===== src/rtl/motor_seq_pkg.sv =====
// Shared types and sizing helpers for the single-button N-motor rotation sequencer.
package motor_seq_pkg;

  typedef enum logic [1:0] {
    IDLE   = 2'd0,
    RUN    = 2'd1,
    DEAD   = 2'd2,
    PAUSED = 2'd3
  } state_t;

  localparam int unsigned DEF_F_CLK_HZ      = 25_000_000;
  localparam int unsigned DEF_N_MOTORS      = 4;
  localparam int unsigned DEF_DB_MS         = 5;
  localparam int unsigned DEF_LONG_PRESS_MS = 1000;
  localparam int unsigned DEF_NORMAL_SECS   = 30;
  localparam int unsigned DEF_TEST_SECS     = 3;
  localparam int unsigned DEF_DEAD_MS       = 100;

  localparam int unsigned MS_PER_S      = 1000;
  localparam int unsigned HB_HALF_MS    = 250;  // 2 Hz heartbeat
  localparam int unsigned BLINK_HALF_MS = 500;  // 1 Hz run blink

  // Bits needed to hold 0..max_val, never less than one.
  function automatic int unsigned width_of(input int unsigned max_val);
    return (max_val == 0) ? 1 : $clog2(max_val + 1);
  endfunction

  function automatic int unsigned idx_width(input int unsigned n);
    return (n > 1) ? $clog2(n) : 1;
  endfunction

  function automatic int unsigned max2(input int unsigned a, input int unsigned b);
    return (a > b) ? a : b;
  endfunction

endpackage


===== src/rtl/btn_click_classifier.sv =====
// Single push-button front end: 2-FF synchroniser, polarity normalise, debounce,
// and classification into one-cycle short-click (on release) and long-press (at threshold) pulses.
module btn_click_classifier
  import motor_seq_pkg::*;
#(
  parameter bit          ACTIVE_LOW  = 1'b1,
  parameter int unsigned DB_CYCLES   = 5,
  parameter int unsigned LONG_CYCLES = 1000
) (
  input  logic clk,
  input  logic rst_n,
  input  logic i_btn,
  output logic o_click,
  output logic o_long
);

  localparam logic        IDLE_LVL = ACTIVE_LOW;
  localparam int unsigned DB_W     = width_of(DB_CYCLES);
  localparam int unsigned LONG_W   = width_of(LONG_CYCLES);
  localparam logic [DB_W-1:0]   DB_LAST   = DB_W'((DB_CYCLES > 0) ? DB_CYCLES - 1 : 0);
  localparam logic [LONG_W-1:0] LONG_LAST = LONG_W'((LONG_CYCLES > 0) ? LONG_CYCLES - 1 : 0);

  logic              r_sync1, r_sync2;
  logic              r_db;
  logic [DB_W-1:0]   r_db_cnt;
  logic [LONG_W-1:0] r_hold_cnt;
  logic              r_long_done;
  logic              r_click, r_long;
  logic              w_level;

  assign w_level = r_sync2 ^ ACTIVE_LOW;  // 1 = pressed

  // NOTE: every register here is state, so all updates are non-blocking and all of them are reset.
  always_ff @(posedge clk) begin
    if (!rst_n) begin
      r_sync1     <= IDLE_LVL;
      r_sync2     <= IDLE_LVL;
      r_db        <= 1'b0;
      r_db_cnt    <= '0;
      r_hold_cnt  <= '0;
      r_long_done <= 1'b0;
      r_click     <= 1'b0;
      r_long      <= 1'b0;
    end else begin
      r_sync1 <= i_btn;
      r_sync2 <= r_sync1;
      r_click <= 1'b0;
      r_long  <= 1'b0;

      if (w_level != r_db) begin
        if (r_db_cnt == DB_LAST) begin
          r_db     <= w_level;
          r_db_cnt <= '0;
          if (!w_level) begin
            r_click     <= !r_long_done;
            r_long_done <= 1'b0;
          end
        end else begin
          r_db_cnt <= r_db_cnt + DB_W'(1);
        end
      end else begin
        r_db_cnt <= '0;
      end

      // Hold time advances only while the raw level still agrees, so a long pulse
      // can never land in the same cycle as the release click.
      if (!r_db) begin
        r_hold_cnt <= '0;
      end else if (!r_long_done && w_level) begin
        if (r_hold_cnt == LONG_LAST) begin
          r_long      <= 1'b1;
          r_long_done <= 1'b1;
        end else begin
          r_hold_cnt <= r_hold_cnt + LONG_W'(1);
        end
      end
    end
  end

  assign o_click = r_click;
  assign o_long  = r_long;

endmodule


===== src/rtl/motor_sequencer_n.sv =====
// N-channel motor rotation sequencer: one motor per slot in turn, break-before-make dead time,
// click to start/pause/resume, long press to abort. Outputs are registered.
module motor_sequencer_n
  import motor_seq_pkg::*;
#(
  parameter int unsigned F_CLK_HZ       = DEF_F_CLK_HZ,
  parameter int unsigned N_MOTORS       = DEF_N_MOTORS,
  parameter bit          BTN_ACTIVE_LOW = 1'b1,
  parameter int unsigned DB_MS          = DEF_DB_MS,
  parameter int unsigned LONG_PRESS_MS  = DEF_LONG_PRESS_MS,
  parameter int unsigned NORMAL_SECS    = DEF_NORMAL_SECS,
  parameter int unsigned TEST_SECS      = DEF_TEST_SECS,
  parameter int unsigned DEAD_MS        = DEF_DEAD_MS
) (
  input  logic                              clk,
  input  logic                              rst_n,
  input  logic                              btn_i,
  input  logic                              test_i,
  output logic [N_MOTORS-1:0]               motor_o,
  output logic [idx_width(N_MOTORS)-1:0]    active_idx_o,
  output logic                              running_o,
  output logic                              paused_o,
  output logic                              blink_o,
  output logic                              heartbeat_o
);

  localparam int unsigned CYC_PER_MS = F_CLK_HZ / MS_PER_S;
  localparam int unsigned PRE_W      = width_of(CYC_PER_MS - 1);
  localparam logic [PRE_W-1:0] PRE_LAST = PRE_W'(CYC_PER_MS - 1);

  localparam int unsigned NORMAL_MS = NORMAL_SECS * MS_PER_S;
  localparam int unsigned TEST_MS   = TEST_SECS * MS_PER_S;
  localparam int unsigned TMR_W     = width_of(max2(max2(NORMAL_MS, TEST_MS), DEAD_MS));
  localparam logic [TMR_W-1:0] NORMAL_LAST = TMR_W'(NORMAL_MS - 1);
  localparam logic [TMR_W-1:0] TEST_LAST   = TMR_W'(TEST_MS - 1);
  localparam logic [TMR_W-1:0] DEAD_LAST   = TMR_W'((DEAD_MS > 0) ? DEAD_MS - 1 : 0);

  localparam int unsigned IDX_W = idx_width(N_MOTORS);
  localparam logic [IDX_W-1:0] LAST_IDX = IDX_W'(N_MOTORS - 1);

  localparam int unsigned HB_W  = width_of(HB_HALF_MS - 1);
  localparam int unsigned BLK_W = width_of(BLINK_HALF_MS - 1);
  localparam logic [HB_W-1:0]  HB_LAST  = HB_W'(HB_HALF_MS - 1);
  localparam logic [BLK_W-1:0] BLK_LAST = BLK_W'(BLINK_HALF_MS - 1);

  logic                w_click, w_long, w_ms_tick;
  logic [PRE_W-1:0]    r_pre;
  logic                r_test_s1, r_test_s2;

  state_t              r_state, r_resume;
  logic [IDX_W-1:0]    r_idx;
  logic [TMR_W-1:0]    r_timer, r_slot_last;
  logic [N_MOTORS-1:0] r_motor;
  logic                r_running, r_paused;

  logic [HB_W-1:0]     r_hb_cnt;
  logic                r_hb;
  logic [BLK_W-1:0]    r_blk_cnt;
  logic                r_blk_ph, r_blink;

  logic [IDX_W-1:0]    w_idx_next;
  logic [N_MOTORS-1:0] w_motor_next, w_motor_cur;
  logic [TMR_W-1:0]    w_slot_last;

  btn_click_classifier #(
    .ACTIVE_LOW (BTN_ACTIVE_LOW),
    .DB_CYCLES  (DB_MS * CYC_PER_MS),
    .LONG_CYCLES(LONG_PRESS_MS * CYC_PER_MS)
  ) u_btn (
    .clk    (clk),
    .rst_n  (rst_n),
    .i_btn  (btn_i),
    .o_click(w_click),
    .o_long (w_long)
  );

  assign w_ms_tick    = (r_pre == PRE_LAST);
  assign w_idx_next   = (r_idx == LAST_IDX) ? '0 : r_idx + IDX_W'(1);
  assign w_motor_next = N_MOTORS'(1) << w_idx_next;
  assign w_motor_cur  = N_MOTORS'(1) << r_idx;
  assign w_slot_last  = r_test_s2 ? TEST_LAST : NORMAL_LAST;

  always_ff @(posedge clk) begin
    if (!rst_n) begin
      r_pre     <= '0;
      r_test_s1 <= 1'b0;
      r_test_s2 <= 1'b0;
    end else begin
      r_pre     <= w_ms_tick ? '0 : r_pre + PRE_W'(1);
      r_test_s1 <= test_i;
      r_test_s2 <= r_test_s1;
    end
  end

  // One timer serves both slot and dead phases; PAUSED simply stops it advancing.
  always_ff @(posedge clk) begin
    if (!rst_n) begin
      r_state     <= IDLE;
      r_resume    <= RUN;
      r_idx       <= '0;
      r_timer     <= '0;
      r_slot_last <= '0;
      r_motor     <= '0;
      r_running   <= 1'b0;
      r_paused    <= 1'b0;
    end else if (w_long) begin
      r_state   <= IDLE;
      r_idx     <= '0;
      r_timer   <= '0;
      r_motor   <= '0;
      r_running <= 1'b0;
      r_paused  <= 1'b0;
    end else begin
      unique case (r_state)
        IDLE: if (w_click) begin
          r_state     <= RUN;
          r_idx       <= '0;
          r_timer     <= '0;
          r_slot_last <= w_slot_last;
          r_motor     <= N_MOTORS'(1);
          r_running   <= 1'b1;
        end
        RUN: if (w_click) begin
          r_state   <= PAUSED;
          r_resume  <= RUN;
          r_motor   <= '0;
          r_running <= 1'b0;
          r_paused  <= 1'b1;
        end else if (w_ms_tick) begin
          if (r_timer == r_slot_last) begin
            r_timer <= '0;
            if (DEAD_MS == 0) begin
              r_idx       <= w_idx_next;
              r_slot_last <= w_slot_last;
              r_motor     <= w_motor_next;
            end else begin
              r_state <= DEAD;
              r_motor <= '0;
            end
          end else begin
            r_timer <= r_timer + TMR_W'(1);
          end
        end
        DEAD: if (w_click) begin
          r_state   <= PAUSED;
          r_resume  <= DEAD;
          r_running <= 1'b0;
          r_paused  <= 1'b1;
        end else if (w_ms_tick) begin
          if (r_timer == DEAD_LAST) begin
            r_state     <= RUN;
            r_idx       <= w_idx_next;
            r_timer     <= '0;
            r_slot_last <= w_slot_last;
            r_motor     <= w_motor_next;
          end else begin
            r_timer <= r_timer + TMR_W'(1);
          end
        end
        PAUSED: if (w_click) begin
          r_state   <= r_resume;
          r_running <= 1'b1;
          r_paused  <= 1'b0;
          if (r_resume == RUN) r_motor <= w_motor_cur;
        end
        default: r_state <= IDLE;
      endcase
    end
  end

  // Heartbeat is free-running; blink phase is held at 0 in IDLE and frozen while paused.
  always_ff @(posedge clk) begin
    if (!rst_n) begin
      r_hb_cnt  <= '0;
      r_hb      <= 1'b0;
      r_blk_cnt <= '0;
      r_blk_ph  <= 1'b0;
      r_blink   <= 1'b0;
    end else begin
      if (w_ms_tick) begin
        if (r_hb_cnt == HB_LAST) begin
          r_hb_cnt <= '0;
          r_hb     <= ~r_hb;
        end else begin
          r_hb_cnt <= r_hb_cnt + HB_W'(1);
        end
      end
      if (r_state == IDLE) begin
        r_blk_cnt <= '0;
        r_blk_ph  <= 1'b0;
      end else if (w_ms_tick && r_running) begin
        if (r_blk_cnt == BLK_LAST) begin
          r_blk_cnt <= '0;
          r_blk_ph  <= ~r_blk_ph;
        end else begin
          r_blk_cnt <= r_blk_cnt + BLK_W'(1);
        end
      end
      r_blink <= r_paused | (r_running & r_blk_ph);
    end
  end

  assign motor_o      = r_motor;
  assign active_idx_o = r_idx;
  assign running_o    = r_running;
  assign paused_o     = r_paused;
  assign blink_o      = r_blink;
  assign heartbeat_o  = r_hb;

endmodule


===== config.mk =====
export PLATFORM = ihp-sg13g2
export DESIGN_NAME = motor_sequencer_n
export DESIGN_NICKNAME = d
export VERILOG_FILES = /design/src/rtl/motor_seq_pkg.sv /design/src/rtl/btn_click_classifier.sv /design/src/rtl/motor_sequencer_n.sv
export SDC_FILE = /design/constraint.sdc
export NUM_CORES = 1
export LEC_CHECK = 0
export ABC_CLOCK_PERIOD_IN_PS = 2700
export BUFFER_PORTS_ARGS = -buffer_cell sg13g2_buf_2
export CORE_ASPECT_RATIO = 0.8
export CORE_MARGIN = 30
export CORE_UTILIZATION = 60
export DETAILED_ROUTE_END_ITERATION = 8
export PLACE_DENSITY = 0.8
export SYNTH_ARGS = -nofsm -noshare
export SYNTH_HDL_FRONTEND = slang
export SYNTH_HIERARCHICAL = 1
export SYNTH_SLANG_ARGS = --single-unit

===== constraint.sdc =====
create_clock -name clk -period 2.7 [get_ports clk]
set_input_delay 0.135 -clock clk [delete_from_list [all_inputs] [get_ports clk]]
set_output_delay 0.135 -clock clk [all_outputs]
set_load 0.01 [all_outputs]

===== ihp-sg13g2_excerpts/config.mk =====
# Some lines of ihp-sg13g2/config.mk
# The design's config.mk overrides what is set with ?=.
export DONT_USE_CELLS += \
sg13g2_lgcp_1 \
sg13g2_sighold \
sg13g2_slgcp_1 \
sg13g2_dfrbp_2
export IO_PLACER_V ?= Metal2
export IO_PLACER_H ?= Metal3
export CORE_MARGIN ?= 17.5
export PLACE_DENSITY ?= 0.65
export MIN_ROUTING_LAYER    ?= Metal2
export MAX_ROUTING_LAYER    ?= Metal5

===== ihp-sg13g2_excerpts/tech.lef =====
# Some lines of ihp-sg13g2/lef/sg13g2_tech.lef
LAYER Metal1
  TYPE ROUTING ;
  DIRECTION HORIZONTAL ;
  PITCH 0.42 ;
  WIDTH 0.16 ;
END Metal1
LAYER Metal2
  TYPE ROUTING ;
  DIRECTION VERTICAL ;
  PITCH 0.48 ;
  WIDTH 0.20 ;
END Metal2
LAYER Metal3
  TYPE ROUTING ;
  DIRECTION HORIZONTAL ;
  PITCH 0.42 ;
  WIDTH 0.20 ;
END Metal3
LAYER Metal4
  TYPE ROUTING ;
  DIRECTION VERTICAL ;
  PITCH 0.48 ;
  WIDTH 0.20 ;
END Metal4
LAYER Metal5
  TYPE ROUTING ;
  DIRECTION HORIZONTAL ;
  PITCH 0.42 ;
  WIDTH 0.20 ;
END Metal5
# Some lines of ihp-sg13g2/lef/sg13g2_stdcell.lef
SITE CoreSite
  CLASS CORE ;
  SIZE 0.48 BY 3.78 ;
END CoreSite

===== ihp-sg13g2_excerpts/setRC.tcl =====
# Some lines of ihp-sg13g2/setRC.tcl
# kohm/um and pF/um, for estimates until the routed wires are extracted.
set_layer_rc -layer Metal2 -resistance 2.53519E-03 -capacitance 1.69121E-04
set_layer_rc -layer Metal3 -resistance 1.54329E-03 -capacitance 1.82832E-04
set_layer_rc -layer Metal4 -resistance 6.31424E-04 -capacitance 1.66454E-04
set_layer_rc -layer Metal5 -resistance 6.84051E-04 -capacitance 8.57431E-05
set_wire_rc -signal -resistance 2.07259E-03 -capacitance 1.73072E-04
set_wire_rc -clock -resistance 2.48603E-03 -capacitance 1.44812E-04

===== ihp-sg13g2_excerpts/cells.lib =====
/* Parts of the Liberty data used for synthesis and timing (excerpt, values as in the source).
   Cells: for some kinds of gate, the type with the most instances after synthesis of the first run.
   It also covers part of the worst setup path after synthesis of the first run. Delay tables are
   given for some arcs of that path, cut to the rows and columns near its slews and loads. Of an
   arc's conditions, only those that set its delay on the path are kept. The other tables are
   samples, cut to their first index points. Everything else is left out. */
/* ihp-sg13g2/lib/sg13g2_stdcell_typ_1p20V_25C.lib */
library (sg13g2_stdcell_typ_1p20V_25C) {
  delay_model : table_lookup;
  capacitive_load_unit (1,pf);
  leakage_power_unit : "1pW";
  time_unit : "1ns";
  voltage_unit : "1V";
  nom_temperature : 25;
  nom_voltage : 1.2;
  operating_conditions (sg13g2_stdcell_typ_1p20V_25C) {
    process : 1;
    temperature : 25;
    voltage : 1.2;
  }
  lu_table_template (TIMING_DELAY_7x7ds1) {
    variable_1 : input_net_transition;
    variable_2 : total_output_net_capacitance;
  }
  power_lut_template (passive_POWER_7x1ds1) {
    variable_1 : input_transition_time;
  }
  cell (sg13g2_a21oi_1) {
    area : 9.072;
    cell_leakage_power : 114.477;
    pin (Y) {
      direction : "output";
      function : "!((A1*A2)+B1)";
    }
    pin (A1) {
      direction : "input";
      capacitance : 0.00301392;
    }
    pin (A2) {
      direction : "input";
      capacitance : 0.00304949;
    }
    pin (B1) {
      direction : "input";
      capacitance : 0.00287829;
    }
  }
  cell (sg13g2_a221oi_1) {
    area : 14.5152;
    pin (Y) {
      direction : "output";
      function : "!((A1*A2)+(B1*B2)+C1)";
      timing () {
        related_pin : "B2";
        timing_sense : negative_unate;
        timing_type : combinational;
        when : "(A1 * !A2 * B1 * !C1)";
        cell_rise (TIMING_DELAY_7x7ds1) {
          index_1 ("0.0186, 0.0966");
          index_2 ("0.001, 0.0234");
          values ( \
            "0.107336, 0.3069", \
            "0.136267, 0.33759" \
          );
        }
      }
    }
    pin (A1) {
      direction : "input";
      capacitance : 0.00296655;
    }
    pin (A2) {
      direction : "input";
      capacitance : 0.00300247;
    }
    pin (B1) {
      direction : "input";
      capacitance : 0.00292453;
    }
    pin (B2) {
      direction : "input";
      capacitance : 0.00302059;
    }
    pin (C1) {
      direction : "input";
      capacitance : 0.0028559;
    }
  }
  cell (sg13g2_and2_1) {
    area : 9.072;
    pin (X) {
      direction : "output";
      function : "(A*B)";
      timing () {
        related_pin : "B";
        timing_sense : positive_unate;
        timing_type : combinational;
        cell_rise (TIMING_DELAY_7x7ds1) {
          index_1 ("0.0186, 0.0966");
          index_2 ("0.001, 0.0234, 0.039");
          values ( \
            "0.0708644, 0.139707, 0.183297", \
            "0.101782, 0.171414, 0.21506" \
          );
        }
      }
    }
    pin (A) {
      direction : "input";
      capacitance : 0.00254256;
    }
    pin (B) {
      direction : "input";
      capacitance : 0.00253612;
    }
  }
  cell (sg13g2_buf_4) {
    area : 14.5152;
    pin (X) {
      direction : "output";
      function : "A";
      timing () {
        related_pin : "A";
        timing_sense : positive_unate;
        timing_type : combinational;
        cell_fall (TIMING_DELAY_7x7ds1) {
          index_1 ("0.0186, 0.0966");
          index_2 ("0.001, 0.0936");
          values ( \
            "0.0624446, 0.126646", \
            "0.0998451, 0.165055" \
          );
        }
      }
    }
    pin (A) {
      direction : "input";
      capacitance : 0.00370215;
    }
  }
  cell (sg13g2_dfrbpq_1) {
    area : 48.9888;
    cell_leakage_power : 510.516;
    pin (Q) {
      direction : "output";
      function : "IQ";
      timing () {
        related_pin : "CLK";
        timing_sense : non_unate;
        timing_type : rising_edge;
        cell_rise (TIMING_DELAY_7x7ds1) {
          index_1 ("0.0186, 0.0966");
          index_2 ("0.001, 0.0234");
          values ( \
            "0.156312, 0.221556", \
            "0.193883, 0.259702" \
          );
        }
      }
    }
    pin (CLK) {
      direction : "input";
      capacitance : 0.00276968;
      internal_power () {
        rise_power (passive_POWER_7x1ds1) {
          index_1 ("0.0186, 0.0966, 0.174");
          values ( \
            "0.0110468, 0.0106605, 0.0106869" \
          );
        }
      }
    }
    pin (D) {
      direction : "input";
      capacitance : 0.00141962;
    }
    pin (RESET_B) {
      direction : "input";
      capacitance : 0.00508666;
    }
    ff (IQ,IQN) {
      clear : "RESET_B'";
      clocked_on : "CLK";
      next_state : "D";
    }
  }
  cell (sg13g2_mux2_1) {
    area : 18.144;
    pin (X) {
      direction : "output";
      function : "(!S*A0)+(S*A1)";
      timing () {
        related_pin : "S";
        timing_sense : negative_unate;
        timing_type : combinational;
        when : "(A0 * !A1)";
        cell_fall (TIMING_DELAY_7x7ds1) {
          index_1 ("0.0186, 0.0966");
          index_2 ("0.001, 0.0234, 0.039");
          values ( \
            "0.138607, 0.204684, 0.240811", \
            "0.171992, 0.237997, 0.274246" \
          );
        }
      }
    }
    pin (A0) {
      direction : "input";
      capacitance : 0.00278055;
    }
    pin (A1) {
      direction : "input";
      capacitance : 0.00288461;
    }
    pin (S) {
      direction : "input";
      capacitance : 0.00505031;
    }
  }
  cell (sg13g2_nand3_1) {
    area : 9.072;
    cell_leakage_power : 87.1848;
    pin (Y) {
      direction : "output";
      function : "!(A*B*C)";
    }
    pin (A) {
      direction : "input";
      capacitance : 0.00287977;
    }
    pin (B) {
      direction : "input";
      capacitance : 0.00300949;
    }
    pin (C) {
      direction : "input";
      capacitance : 0.00297917;
    }
  }
  cell (sg13g2_nand4_1) {
    area : 10.8864;
    pin (Y) {
      direction : "output";
      function : "!(A*B*C*D)";
      timing () {
        related_pin : "C";
        timing_sense : negative_unate;
        timing_type : combinational;
        cell_fall (TIMING_DELAY_7x7ds1) {
          index_1 ("0.0186, 0.0966");
          index_2 ("0.001, 0.0234");
          values ( \
            "0.0791897, 0.257114", \
            "0.10484, 0.287102" \
          );
        }
      }
    }
    pin (A) {
      direction : "input";
      capacitance : 0.00287103;
    }
    pin (B) {
      direction : "input";
      capacitance : 0.00301034;
    }
    pin (C) {
      direction : "input";
      capacitance : 0.00302907;
    }
    pin (D) {
      direction : "input";
      capacitance : 0.00299934;
    }
  }
  cell (sg13g2_nor2_1) {
    area : 7.2576;
    cell_leakage_power : 82.9235;
    pin (Y) {
      direction : "output";
      function : "!(A+B)";
    }
    pin (A) {
      direction : "input";
      capacitance : 0.00304068;
    }
    pin (B) {
      direction : "input";
      capacitance : 0.00291906;
    }
  }
  cell (sg13g2_o21ai_1) {
    area : 9.072;
    cell_leakage_power : 126.64;
    pin (Y) {
      direction : "output";
      function : "!((A1+A2)*B1)";
    }
    pin (A1) {
      direction : "input";
      capacitance : 0.00337155;
    }
    pin (A2) {
      direction : "input";
      capacitance : 0.0033406;
    }
    pin (B1) {
      direction : "input";
      capacitance : 0.00320963;
    }
  }
  cell (sg13g2_or4_1) {
    area : 14.5152;
    pin (X) {
      direction : "output";
      function : "(A+B+C+D)";
      timing () {
        related_pin : "C";
        timing_sense : positive_unate;
        timing_type : combinational;
        cell_fall (TIMING_DELAY_7x7ds1) {
          index_1 ("0.0186, 0.0966, 0.174");
          index_2 ("0.001, 0.0234");
          values ( \
            "0.166238, 0.252877", \
            "0.191865, 0.279143", \
            "0.213231, 0.301363" \
          );
        }
      }
    }
    pin (A) {
      direction : "input";
      capacitance : 0.00258785;
    }
    pin (B) {
      direction : "input";
      capacitance : 0.00249715;
    }
    pin (C) {
      direction : "input";
      capacitance : 0.00246439;
    }
    pin (D) {
      direction : "input";
      capacitance : 0.00238229;
    }
  }
}

; ---- Cells and area after synthesis of the first run, for the excerpt's cell types
[synth_cells_by_type]
columns = lib_cell, count, total_area_um2
row1 = dfrbpq_1, 115, 5633.7
row2 = nor2_1, 91, 660.4
row3 = nand3_1, 50, 453.6
row4 = a21oi_1, 37, 335.7
row5 = o21ai_1, 35, 317.5
row6 = nand4_1, 28, 304.8
row7 = and2_1, 22, 199.6
row8 = mux2_1, 8, 145.2
row9 = or4_1, 7, 101.6
row10 = buf_4, 6, 87.1
row11 = a221oi_1, 3, 43.5
row12 = other types (26), 310, 3236.7
row13 = all cells, 712, 11519.4

; ---- Worst setup path after synthesis of the first run, arc by arc
; No wires, ideal clock.
[synth_path_start]
kind = register to register
launch_clock_arrival_ns = 0.0000
[synth_path_arcs]
columns = lib_cell, arc, edges, in_slew_ns, output_load_pF, cell_delay_ns, t_out_ns
row1 = dfrbpq_1, CLK to Q, rise to rise, 0.0000, 0.0172, 0.1944, 0.1944
row2 = and3_1, A to X, rise to rise, 0.0793, 0.0087, 0.1408, 0.3352
row3 = buf_8, A to X, rise to rise, 0.0547, 0.0205, 0.0810, 0.4162
row4 = nand4_1, C to Y, rise to fall, 0.0254, 0.0036, 0.1017, 0.5179
row5 = buf_4, A to X, fall to fall, 0.0840, 0.0175, 0.1054, 0.6233
row6 = or4_1, C to X, fall to fall, 0.0305, 0.0030, 0.1777, 0.8010
row7 = a221oi_1, B2 to Y, fall to rise, 0.0420, 0.0023, 0.1276, 0.9286
row8 = buf_1, A to X, rise to rise, 0.0996, 0.0163, 0.1291, 1.0577
row9 = and2_1, B to X, rise to rise, 0.0769, 0.0102, 0.1225, 1.1801
row10 = mux2_1, S to X, rise to fall, 0.0556, 0.0014, 0.1557, 1.3358
[synth_capture]
arrival_ns = 1.3358
required_time_ns = 2.5783
path_slack_ns = 1.2425

==> flow_summary_export.csv, run 1 <==
group,metric,value,unit
drt,viasPerCell,5.99,
clocking,clkTransAtPathRegs,20,ps
drt,wl_metal2,9.91,mm
timing,holdWs,263,ps
grt,grt_first_pass_wirelength,30.2,mm
clocking,cts_tree,"done",
finish,drive_gt1_frac,0.0849,
drt,num_vias,5289,
pwr,irDropWorstVdd,3.23,mV
finish,n_fill_cell,788,
synth,ys_ff_latch,115,
finish,num-nets-final,876,
worst_setup_path,critical_path_buf_inv_count,0,
worst_setup_path,critical_path.max_stage_delay,450,ps
floorplanning,io_pins,14,
synth,synth_area_leader_cell,"dfrbpq_1",
timing,final_max_slew_viol_count,0,
drt,antenna_left,0,
timing,max_freq,0.521,GHz
finish,num_antenna_cells,0,
worst_setup_path,slowest_stage,"nor4_2",
pwr,power.leakage,0.398,µW
status,violations,"max-fanout violations",
worst_setup_path,crit_family,"simple AND/OR/NAND/NOR gates",
timing,finalSetupViolations,0,
floorplanning,nWellTaps,0,
drt,top_layer,"Metal5",
grt,grt_overflow,0,
worst_setup_path,path_max_fanout,8,
place,dpl.hpwl,13.3,mm
clocking,cts_setup_buffers,0,
grt,grt_start_max_net_pins,17,
worst_hold_path,min_path_type,"reg2reg",
synth,netlist_instances,712,
grt,grt_usage,0.0628,
worst_setup_path,path_cells,"and3_1 > nand4_1 > nor4_2 > o21ai_1 > or3_1 > a21oi_1",
clocking,cts_buffers,49,
timing,rsz0062_at_grt,"false",
place,place.gp.congestion,0.473,
timing,fin_crit,1920,ps
finish,multiInputGateArea,5260,µm²
synth,ys_seq_area_frac,0.489,
floorplanning,start_util,0.616,
timing,fin_worst_skew,5.83,ps
finish,final_cell_mix,"115 x dfrbpq_1, 115 x tiehi, 91 x nor2_1",
drt,finalWirelength,18.5,mm
synth,synthTopCellsByArea,"dfrbpq_1 49%, nor2_1 5.7%, xnor2_1 4.0%, nand3_1 3.9%, xor2_1 3.7%",
pwr,power.density,348,nW/µm²
status,status,"finished with violations",
place,port_buffers,13,
clocking,hold_buffers,3,
timing,final.setup.tns,0,ps
grt,antenna_found_initial,0,
worst_setup_path,crit_type,"reg2reg",
clocking,clk_latency,360,ps
job,max_cap_violations,0,
timing,drv_fanout,1,
drt,metal4_length,925,µm
worst_setup_path,start_kind,"flip-flop",
drt,post-route-drc-count,0,
finish,areaGrowthSynthToFinish,19.8,%
clocking,cts_root_buffer,"buf_8",
worst_setup_path,cp-end-kind,"flip-flop",
worst_setup_path,cp.arrival,2130,ps
timing,slew_headroom,0.801,
drt,metal3WireLength,7.64,mm
clocking,cts.htree.levels,5,
floorplanning,core_area,18700,µm²
grt,grt_pass1_vias,5066,
floorplanning,row_count,32,
drt,first_iter_violations,373,
timing,period_share,0.710,
timing,setup_slack,782,ps
synth,syn-cell-area,11500,µm²
place,placedCellCount,818,
drt,post_drt_wl_per_cell,20.9,µm
timing,worst_slew_pin_slew,499,ps
clocking,cts_buffer_depth,3,
drt,dr.pass1.iters,5,
timing,hold_viol_final,0,
synth,avgSynthCellArea,16.2,µm²
place,place_ws,818,ps
floorplanning,die_y,184,µm
worst_setup_path,r2r_slack,780,ps
floorplanning,die_w,215,µm
clocking,cts_resized,0,
synth,ys_types,37,
finish,regArea,5630,µm²
worst_setup_path,crit_required,2910,ps
synth,ys_warn_count,4,
floorplanning,dieArea,39500,µm²
finish,layout.cells.non_filler,883,
finish,utilization,0.738,
clocking,cts.sinks,115,
synth,yosysTopAreaCellShare,0.489,
[registers in the layout, summed over array words and instances, names as in the netlist, 2 cells and up]
name and count:
motor_o 4, r_resume 2, r_hb_cnt 8, r_slot_last 3
r_state 2, u_btn/r_hold_cnt 25, r_blk_cnt 9, r_timer 15
u_btn/r_db_cnt 17, r_pre 15, active_idx_o 2
[layout make-up]
class	count	share of cell area
flip-flops and latches	115	0.408
repair buffers	38	0.0237
inverters	30	0.0118
clock buffers	49	0.109
tie cells	115	0.0605
clock inverters	13	0.00513
multi-input cells	523	0.381
[worst register-to-register path, stage delays in order, from the launching register on]
cell and delay, ps:
dfrbpq_1 220, and3_1 210, nand4_1 300, nor4_2 450
o21ai_1 320, or3_1 190, a21oi_1 80
[cells by family (layout without fill, tap and decap cells)]
logic type,Yosys count,in the layout,share of synthesized area
AND/OR/NAND/NOR,365,365,0.292
flip-flops,115,115,0.489
AO/OA/AOI/OAI,89,89,0.0751
buffers and inverters,72,130,0.0529
XOR/XNOR,61,61,0.0769
multiplexers,8,8,0.0126
other,2,115,0.00126
[report_power, final]
part	total, µW	internal (µW)	switching [µW]
registers	2320	2310	3.70
clock network	2440	1770	675
logic	49.2	12.3	36.8
[metal layers]
| layer | track usage | up-vias |
|---|---|---|
| Metal1 | - | 2756 |
| Metal2 | 0.164 | 2323 |
| Metal3 | 0.0942 | 208 |
| Metal4 | 0.000664 | 2 |
| Metal5 | 0 | - |
[cells in the mapped netlist]
master	instances
xnor2_1	32
xor2_1	29
nand2_1	47
mux2_1	8
or2_1	11
tiehi	2
nor3_2	3
a21o_1	7
nor4_2	2
nor3_1	22
inv_1	30
and3_1	9
buf_2	9
nand3b_1	3
nand3_1	50
or3_2	1
a21oi_1	37
or3_1	13
buf_1	22
a221oi_1	3
buf_8	5
nor2b_1	17
a22oi_1	6
dfrbpq_1	115
nand2_2	1
o21ai_1	35
a21oi_2	1
and4_1	6
or4_1	7
and2_2	1
nor4_1	16
nand2b_1	11
and2_1	22
buf_4	6
nor2_1	91
nand4_1	28
nor2_2	4
[through the flow]
| stage | area (µm²) | total power (µW) |
|---|---|---|
| global placement | 12200 | 2370 |
| global route | 13800 | 4920 |
| finish | 13800 | 4810 |
| detailed placement | 12200 | 2380 |
| floorplan | 12300 | 2370 |
| CTS | 13800 | 4830 |
[worst paths after layout]
| path | startpoint | endpoint | depth (start not counted) |
|---|---|---|---|
| hold reg to reg | r_test_s1$_SDFF_PN0_ | r_test_s2$_SDFF_PN0_ | 1 |
| setup / recovery | r_pre[0]$_SDFF_PP0_ | r_timer[12]$_SDFFE_PP0P_ | 6 |
| setup reg to reg | r_pre[0]$_SDFF_PP0_ | r_timer[12]$_SDFFE_PP0P_ | 6 |
| hold / removal | r_test_s1$_SDFF_PN0_ | r_test_s2$_SDFF_PN0_ | 1 |
(Power assumes the default switching activity.)
==> run 2: changes to the inputs <==
--- a/config.mk
+++ b/config.mk
@@ -5,13 +5,14 @@
 export SDC_FILE = /design/constraint.sdc
 export NUM_CORES = 1
 export LEC_CHECK = 0
-export ABC_CLOCK_PERIOD_IN_PS = 2700
+export ABC_AREA = 1
+export ABC_CLOCK_PERIOD_IN_PS = 1600
 export BUFFER_PORTS_ARGS = -buffer_cell sg13g2_buf_2
 export CORE_ASPECT_RATIO = 0.8
 export CORE_MARGIN = 30
-export CORE_UTILIZATION = 60
+export CORE_UTILIZATION = 55
 export DETAILED_ROUTE_END_ITERATION = 8
-export PLACE_DENSITY = 0.8
+export PLACE_DENSITY = 0.77
 export SYNTH_ARGS = -nofsm -noshare
 export SYNTH_HDL_FRONTEND = slang
 export SYNTH_HIERARCHICAL = 1
==> constraint.sdc (replaced) <==
create_clock -name clk -period 1.6 [get_ports clk]
set_input_delay 0.08 -clock clk [delete_from_list [all_inputs] [get_ports clk]]
set_output_delay 0.08 -clock clk [all_outputs]
set_load 0.01 [all_outputs]
==> run 2 against run 1 <==
The run still ends with max-fanout violations unresolved; synthesized cell count shrank 0.28%; sequential share of layout area grew 0.61 points; critical path type unchanged; cell count grew 9.2%; register-to-register slack lost 750 ps; final area shrank 1.3%; clock-buffer cell count is the same; critical endpoint is now u_btn/r_hold_cnt[5]$_SDFFE_PN0P_.
==> flow_summary_export.csv, run 2 <==
group,metric,value,unit
floorplanning,nWellTaps,0,
clocking,cts_buffer_depth,3,
clocking,cts.htree.levels,5,
clocking,clkTransAtPathRegs,30,ps
worst_hold_path,whs_endpoint,"u_btn/r_sync2$_SDFF_PN1_",
finish,num_antenna_cells,0,
worst_setup_path,r2r_slack,30,ps
clocking,cts_buffers,49,
floorplanning,row_count,32,
worst_setup_path,cp-end-kind,"flip-flop",
worst_hold_path,min_path_type,"reg2reg",
floorplanning,die_w,214,µm
finish,layout.cells.non_filler,964,
floorplanning,core_area,18600,µm²
worst_setup_path,cp.arrival,1800,ps
drt,viasPerCell,5.34,
worst_setup_path,crit_type,"reg2reg",
place,dpl.hpwl,11.9,mm
timing,period_share,0.983,
timing,final.setup.tns,0,ps
synth,synth_area_leader_cell,"dfrbpq_1",
synth,yosysTopAreaCellShare,0.537,
timing,finalSetupViolations,0,
clocking,cts.sinks,115,
timing,max_freq,0.636,GHz
finish,final_cell_mix,"124 x inv_1, 120 x nor2_1, 115 x tiehi",
worst_setup_path,cp-startpoint,"u_btn/r_hold_cnt[1]$_SDFFE_PN0P_",
grt,antenna_found_initial,0,
synth,avgSynthCellArea,14.8,µm²
synth,synthTopCellsByArea,"dfrbpq_1 54%, nor2_1 8.6%, nor3_1 6.0%, nand2_1 6.0%, inv_1 5.8%",
drt,post_drt_wl_per_cell,18.0,µm
grt,grt_usage,0.0573,
job,max_cap_violations,0,
worst_setup_path,crit_family,"buffers and inverters",
worst_setup_path,slowest_stage,"dfrbpq_2",
finish,largest_reg_flops,25,
drt,antenna_left,0,
finish,largest_registers,"u_btn/r_hold_cnt: 25 flops, u_btn/r_db_cnt: 17 flops",
place,port_buffers,13,
drt,post-route-drc-count,0,
synth,synthFlopType,"dfrbpq_1",
worst_hold_path,whs_path_depth,1,
status,violations,"max-fanout violations",
pwr,power.density,595,nW/µm²
pwr,power,8110,µW
floorplanning,dieArea,39400,µm²
worst_setup_path,critical_path.max_stage_delay,190,ps
pwr,irDropWorstVdd,6.61,mV
worst_setup_path,critical_path_buf_inv_count,11,
synth,ys_warn_count,4,
synth,syn-cell-area,10500,µm²
worst_setup_path,path_common_cell,"buf_1",
worst_setup_path,r2r_cells,17,
synth,yosysMostFrequentCell,"nor2_1",
drt,first_iter_violations,251,
timing,holdWs,262,ps
worst_setup_path,crit_required,1820,ps
finish,utilization,0.731,
drt,dr.pass1.iters,4,
synth,netlist_instances,710,
grt,grt_pass1_vias,4844,
timing,fin_crit,1570,ps
status,status,"finished with violations",
worst_setup_path,r2r-end,"u_btn/r_hold_cnt[5]$_SDFFE_PN0P_",
finish,n_fill_cell,842,
floorplanning,io_pins,14,
timing,rsz0062_at_grt,"true",
clocking,cts_root_buffer,"buf_8",
floorplanning,start_util,0.563,
finish,drive_gt1_frac,0.124,
synth,ys_types,30,
timing,hold_viol_final,0,
synth,ys_seq_area_frac,0.537,
worst_setup_path,path_cells,"nand2_2 > buf_1 > buf_1 > buf_1 > buf_1 > buf_1 > buf_1 > buf_1 > buf_1 > buf_1 > buf_1 > buf_1 > nor2_1 > and3_1 > and2_1 > nor2_1 > nor3_1",
worst_hold_path,worstHoldStart,"u_btn/r_sync1$_SDFF_PN1_",
finish,num-nets-final,957,
grt,grt_first_pass_wirelength,27.4,mm
timing,fin_worst_skew,7.05,ps
worst_setup_path,timing.rr.start,"u_btn/r_hold_cnt[1]$_SDFFE_PN0P_",
pwr,power.leakage,0.398,µW
floorplanning,die_y,184,µm
worst_setup_path,start_kind,"flip-flop",
timing,drv_fanout,1,
timing,final_max_slew_viol_count,0,
worst_setup_path,path_max_fanout,3,
synth,ys_ff_latch,115,
finish,regMostFlops,"u_btn/r_hold_cnt",
finish,final_common_cell,"inv_1",
timing,worst_slew_pin_slew,225,ps
grt,grt_start_max_net_pins,17,
drt,num_vias,5144,
grt,grt_overflow,0,
place,placedCellCount,853,
clocking,cts_tree,"done",
drt,finalWirelength,17.3,mm
timing,slew_headroom,0.910,
finish,areaGrowthSynthToFinish,29.7,%
place,place.gp.congestion,0.478,
clocking,clk_latency,360,ps
synth,synth_common_cells,"124 x nor2_1, 115 x dfrbpq_1, 112 x inv_1",
[run 2: layout make-up]
class | count | area, µm² | share of cell area
Multi-Input combinational cell | 471 | 4190 | 0.308
Tie cell | 115 | 835 | 0.0613
Clock inverter | 13 | 70.8 | 0.00520
Sequential cell | 115 | 5640 | 0.414
Clock buffer | 49 | 1500 | 0.110
Inverter | 114 | 637 | 0.0468
Timing Repair Buffer | 87 | 733 | 0.0538
[run 2: worst max-delay path by stage]
stage	endpoint	slack, ps	depth (start not counted)
2_1_floorplan	u_btn/r_hold_cnt[19]$_SDFFE_PN0P_	30	11
3_3_place_gp	r_timer[7]$_SDFFE_PP0P_	50	11
3_5_place_dp	u_btn/r_db_cnt[16]$_SDFF_PP0_	-40	14
4_1_cts	u_btn/r_db_cnt[16]$_SDFF_PP0_	20	14
5_1_grt	u_btn/r_hold_cnt[5]$_SDFFE_PN0P_	-70	17
6_report	u_btn/r_hold_cnt[5]$_SDFFE_PN0P_	30	17
[run 2: logic make-up (layout without fill, tap and decap cells)]
logic type,count (synthesis),after routing,synth area share
AND/OR/NAND/NOR,397,397,0.325
buffers and inverters,122,263,0.0667
flip-flops,115,115,0.537
AO/OA/AOI/OAI,64,64,0.0568
XOR/XNOR,10,10,0.0138
other,2,115,0.00138
[run 2: worst register-to-register path, stage delays in order (launching register included)]
cell and delay [ps]:
dfrbpq_2 190, nand2_2 60, buf_1 80, buf_1 70, buf_1 60, buf_1 60, buf_1 60, buf_1 60
buf_1 60, buf_1 70, buf_1 80, buf_1 70, buf_1 60, nor2_1 80, and3_1 170, and2_1 110
nor2_1 40, nor3_1 70
[run 2: what timing repair did]
action	4_1_cts	5_1_grt
setup buffers	2	42
hold endpoints to repair	3	0
resized for setup	4	14
hold buffers	5	0
pin swaps	2	14
endpoints found under the setup margin	5	23
[run 2: power by group]
group	internal [µW]	switching, µW	total (µW)
clock network	2980	1140	4120
logic	21.4	61.4	82.9
registers	3900	3.60	3900
[run 2: metal layers]
layer / up-vias / track usage / wire, µm
Metal5: - / 0 / 25
Metal2: 2229 / 0.143 / 9230
Metal3: 162 / 0.0911 / 7290
Metal1: 2751 / - / -
Metal4: 2 / 0 / 799
[run 2: through the flow]
| step | worst slack [ps] | cell area, µm² |
|---|---|---|
| 4_1_cts | 18.3 | 13300 |
| 3_3_place_gp | 54.4 | 11600 |
| 2_1_floorplan | 28.4 | 11300 |
| 3_5_place_dp | -35.2 | 11600 |
| 5_1_grt | -71.3 | 13600 |
| 6_report | 27.3 | 13600 |
==> run 3: changes to the inputs <==
--- a/config.mk
+++ b/config.mk
@@ -10,9 +10,9 @@
 export BUFFER_PORTS_ARGS = -buffer_cell sg13g2_buf_2
 export CORE_ASPECT_RATIO = 0.8
 export CORE_MARGIN = 30
-export CORE_UTILIZATION = 55
+export CORE_UTILIZATION = 50
 export DETAILED_ROUTE_END_ITERATION = 8
-export PLACE_DENSITY = 0.77
+export PLACE_DENSITY = 0.71
 export SYNTH_ARGS = -nofsm -noshare
 export SYNTH_HDL_FRONTEND = slang
 export SYNTH_HIERARCHICAL = 1
==> run 3 against run 2 <==
The flow still finishes with violations (max-fanout violations); sequential power hardly changed; clock power hardly changed; clock-buffer cell count stayed put; via count is 6.1% lower; core utilization is 8.8 points lower; routed wire length is 6.0% lower; clock skew is 0.97 ps lower; final area is 1.9% lower; flip-flop and latch count stayed put; sequential share of layout area is 0.75 points higher; largest cell class unchanged.
==> flow_summary_export.csv, run 3 (synthesis results as in run 2) <==
group,metric,value,unit
status,status,"finished with violations",
status,violations,"max-fanout violations",
job,max_cap_violations,0,
clocking,cts_root_buffer,"buf_8",
finish,regMostFlops,"u_btn/r_hold_cnt",
timing,final_max_slew_viol_count,0,
timing,worst_slew_pin_slew,226,ps
clocking,clkTransAtPathRegs,20,ps
grt,grt_usage,0.0524,
finish,final_common_cell,"inv_1",
finish,final_cell_mix,"123 x inv_1, 119 x nor2_1, 115 x tiehi",
floorplanning,die_w,222,µm
place,placed_area,11600,µm²
timing,hold_viol_final,0,
drt,metal4_length,279,µm
pwr,power,8090,µW
clocking,cts.htree.levels,5,
floorplanning,io_pins,14,
clocking,clk_latency,360,ps
clocking,cts.sinks,115,
finish,utilization,0.643,
clocking,cts_buffer_depth,3,
worst_setup_path,crit_type,"reg2reg",
place,dpl.hpwl,11.8,mm
drt,first_iter_violations,183,
worst_setup_path,cp-end-kind,"flip-flop",
finish,num_antenna_cells,0,
floorplanning,start_util,0.505,
pwr,irDropWorstVdd,17.6,mV
drt,antenna_left,0,
drt,metal3WireLength,7.11,mm
pwr,power.leakage,0.542,µW
drt,top_layer,"Metal4",
timing,fin_worst_skew,6.08,ps
pwr,power.density,605,nW/µm²
drt,post-route-drc-count,0,
finish,largest_registers,"u_btn/r_hold_cnt: 25 flops, u_btn/r_db_cnt: 17 flops",
timing,drv_fanout,1,
timing,max_freq,0.649,GHz
timing,rsz0062_at_grt,"true",
finish,areaGrowthSynthToFinish,27.3,%
floorplanning,row_count,34,
worst_setup_path,cp.arrival,1770,ps
grt,grt_start_max_net_pins,17,
grt,grt_pass1_vias,4875,
floorplanning,nWellTaps,0,
grt,grt_overflow,0,
timing,period_share,0.963,
worst_hold_path,min_path_type,"in2reg",
timing,fin_crit,1540,ps
finish,final_cell_area,13400,µm²
floorplanning,core_area,20800,µm²
worst_setup_path,crit_required,1830,ps
worst_setup_path,start_kind,"flip-flop",
clocking,cts_buffers,49,
finish,drive_gt1_frac,0.135,
timing,slew_headroom,0.910,
grt,grt_first_pass_wirelength,26.7,mm
place,port_buffers,13,
drt,dr.pass1.iters,4,
place,place.gp.congestion,0.475,
drt,num_vias,4831,
drt,finalWirelength,16.3,mm
finish,largest_reg_flops,25,
finish,num-nets-final,924,
floorplanning,die_y,190,µm
finish,n_fill_cell,1046,
floorplanning,dieArea,42100,µm²
clocking,cts_tree,"done",
drt,viasPerCell,5.19,
drt,post_drt_wl_per_cell,17.5,µm
worst_setup_path,path_max_fanout,5,
grt,antenna_found_initial,0,
timing,finalSetupViolations,0,
drt,wl_metal2,8.92,mm
run 3: changes by cell type in the layout (fill, tap and decap cells not counted), moves of 2 or more:
cell | before | now
dfrbpq_1 | 110 | 113
dlygate4sd3_1 | 5 | 2
dfrbpq_2 | 5 | 2
buf_1 | 65 | 32
a21oi_2 | 0 | 2
buf_2 | 14 | 19
a21oi_1 | 40 | 38
nor3_2 | 15 | 17
nor3_1 | 69 | 67
run 3: timing repair:
action | in CTS | in global routing
endpoints found under the hold margin | 2 | 0
endpoints found under the setup margin | 2 | 34
hold buffers | 2 | 0
pin swaps | 1 | 7
setup buffers | 1 | 12
gates resized for setup | 1 | 20
run 3: metal layers:
| metal | global-route usage | vias up |
|---|---|---|
| Metal4 | 0 | 0 |
| Metal3 | 0.0851 | 59 |
| Metal2 | 0.128 | 2072 |
| Metal5 | 0 | - |
| Metal1 | - | 2700 |
run 3: critical path, cell delays in order, from the launching register on:
cell,delay (ps)
dfrbpq_2,190
nand2_2,60
nor2_2,70
nand4_1,140
nor3_2,120
nand4_1,180
nor3_2,110
nand3_1,100
buf_4,100
nor2_2,110
and2_1,130
nor2_2,40
nor3_2,60
run 3: area by class of cell:
| cell class | count | area [µm²] | area share |
|---|---|---|---|
| inverter | 114 | 639 | 0.0478 |
| multi-input combinational | 471 | 4220 | 0.316 |
| clock buffer | 49 | 1500 | 0.113 |
| tie | 115 | 835 | 0.0625 |
| timing repair buffer | 54 | 452 | 0.0338 |
| sequential | 115 | 5640 | 0.422 |
| clock inverter | 13 | 70.8 | 0.00530 |
run 3: through the flow:
stage / std cells / hold WS [ps] / worst slack [ps] / setup TNS, ps
after floorplan: 823 / 153 / 28.4 / 0
after global placement: 854 / 234 / 71.5 / 0
after detailed placement: 854 / 235 / -13.4 / -13.4
after CTS: 919 / 26.5 / 12.7 / 0
after global routing: 931 / 39.8 / -86.3 / -351
final: 931 / 36.1 / 59.6 / 0
run 3: report_power, final:
| group | switching (µW) | internal, µW |
|---|---|---|
| registers | 3.65 | 3900 |
| logic | 61.1 | 15.9 |
| clock network | 1130 | 2980 |
run 3: final timing paths:
| kind | end | slack [ps] | depth (start not counted) | from |
|---|---|---|---|---|
| max | u_btn/r_hold_cnt[19]$_SDFFE_PN0P_ | 60 | 12 | u_btn/r_hold_cnt[1]$_SDFFE_PN0P_ |
| min | u_btn/o_click$_SDFF_PN0_ | 40 | 3 | rst_n |
| max reg2reg | u_btn/r_hold_cnt[19]$_SDFFE_PN0P_ | 60 | 12 | u_btn/r_hold_cnt[1]$_SDFFE_PN0P_ |
| min reg2reg | u_btn/r_sync2$_SDFF_PN1_ | 260 | 1 | u_btn/r_sync1$_SDFF_PN1_ |
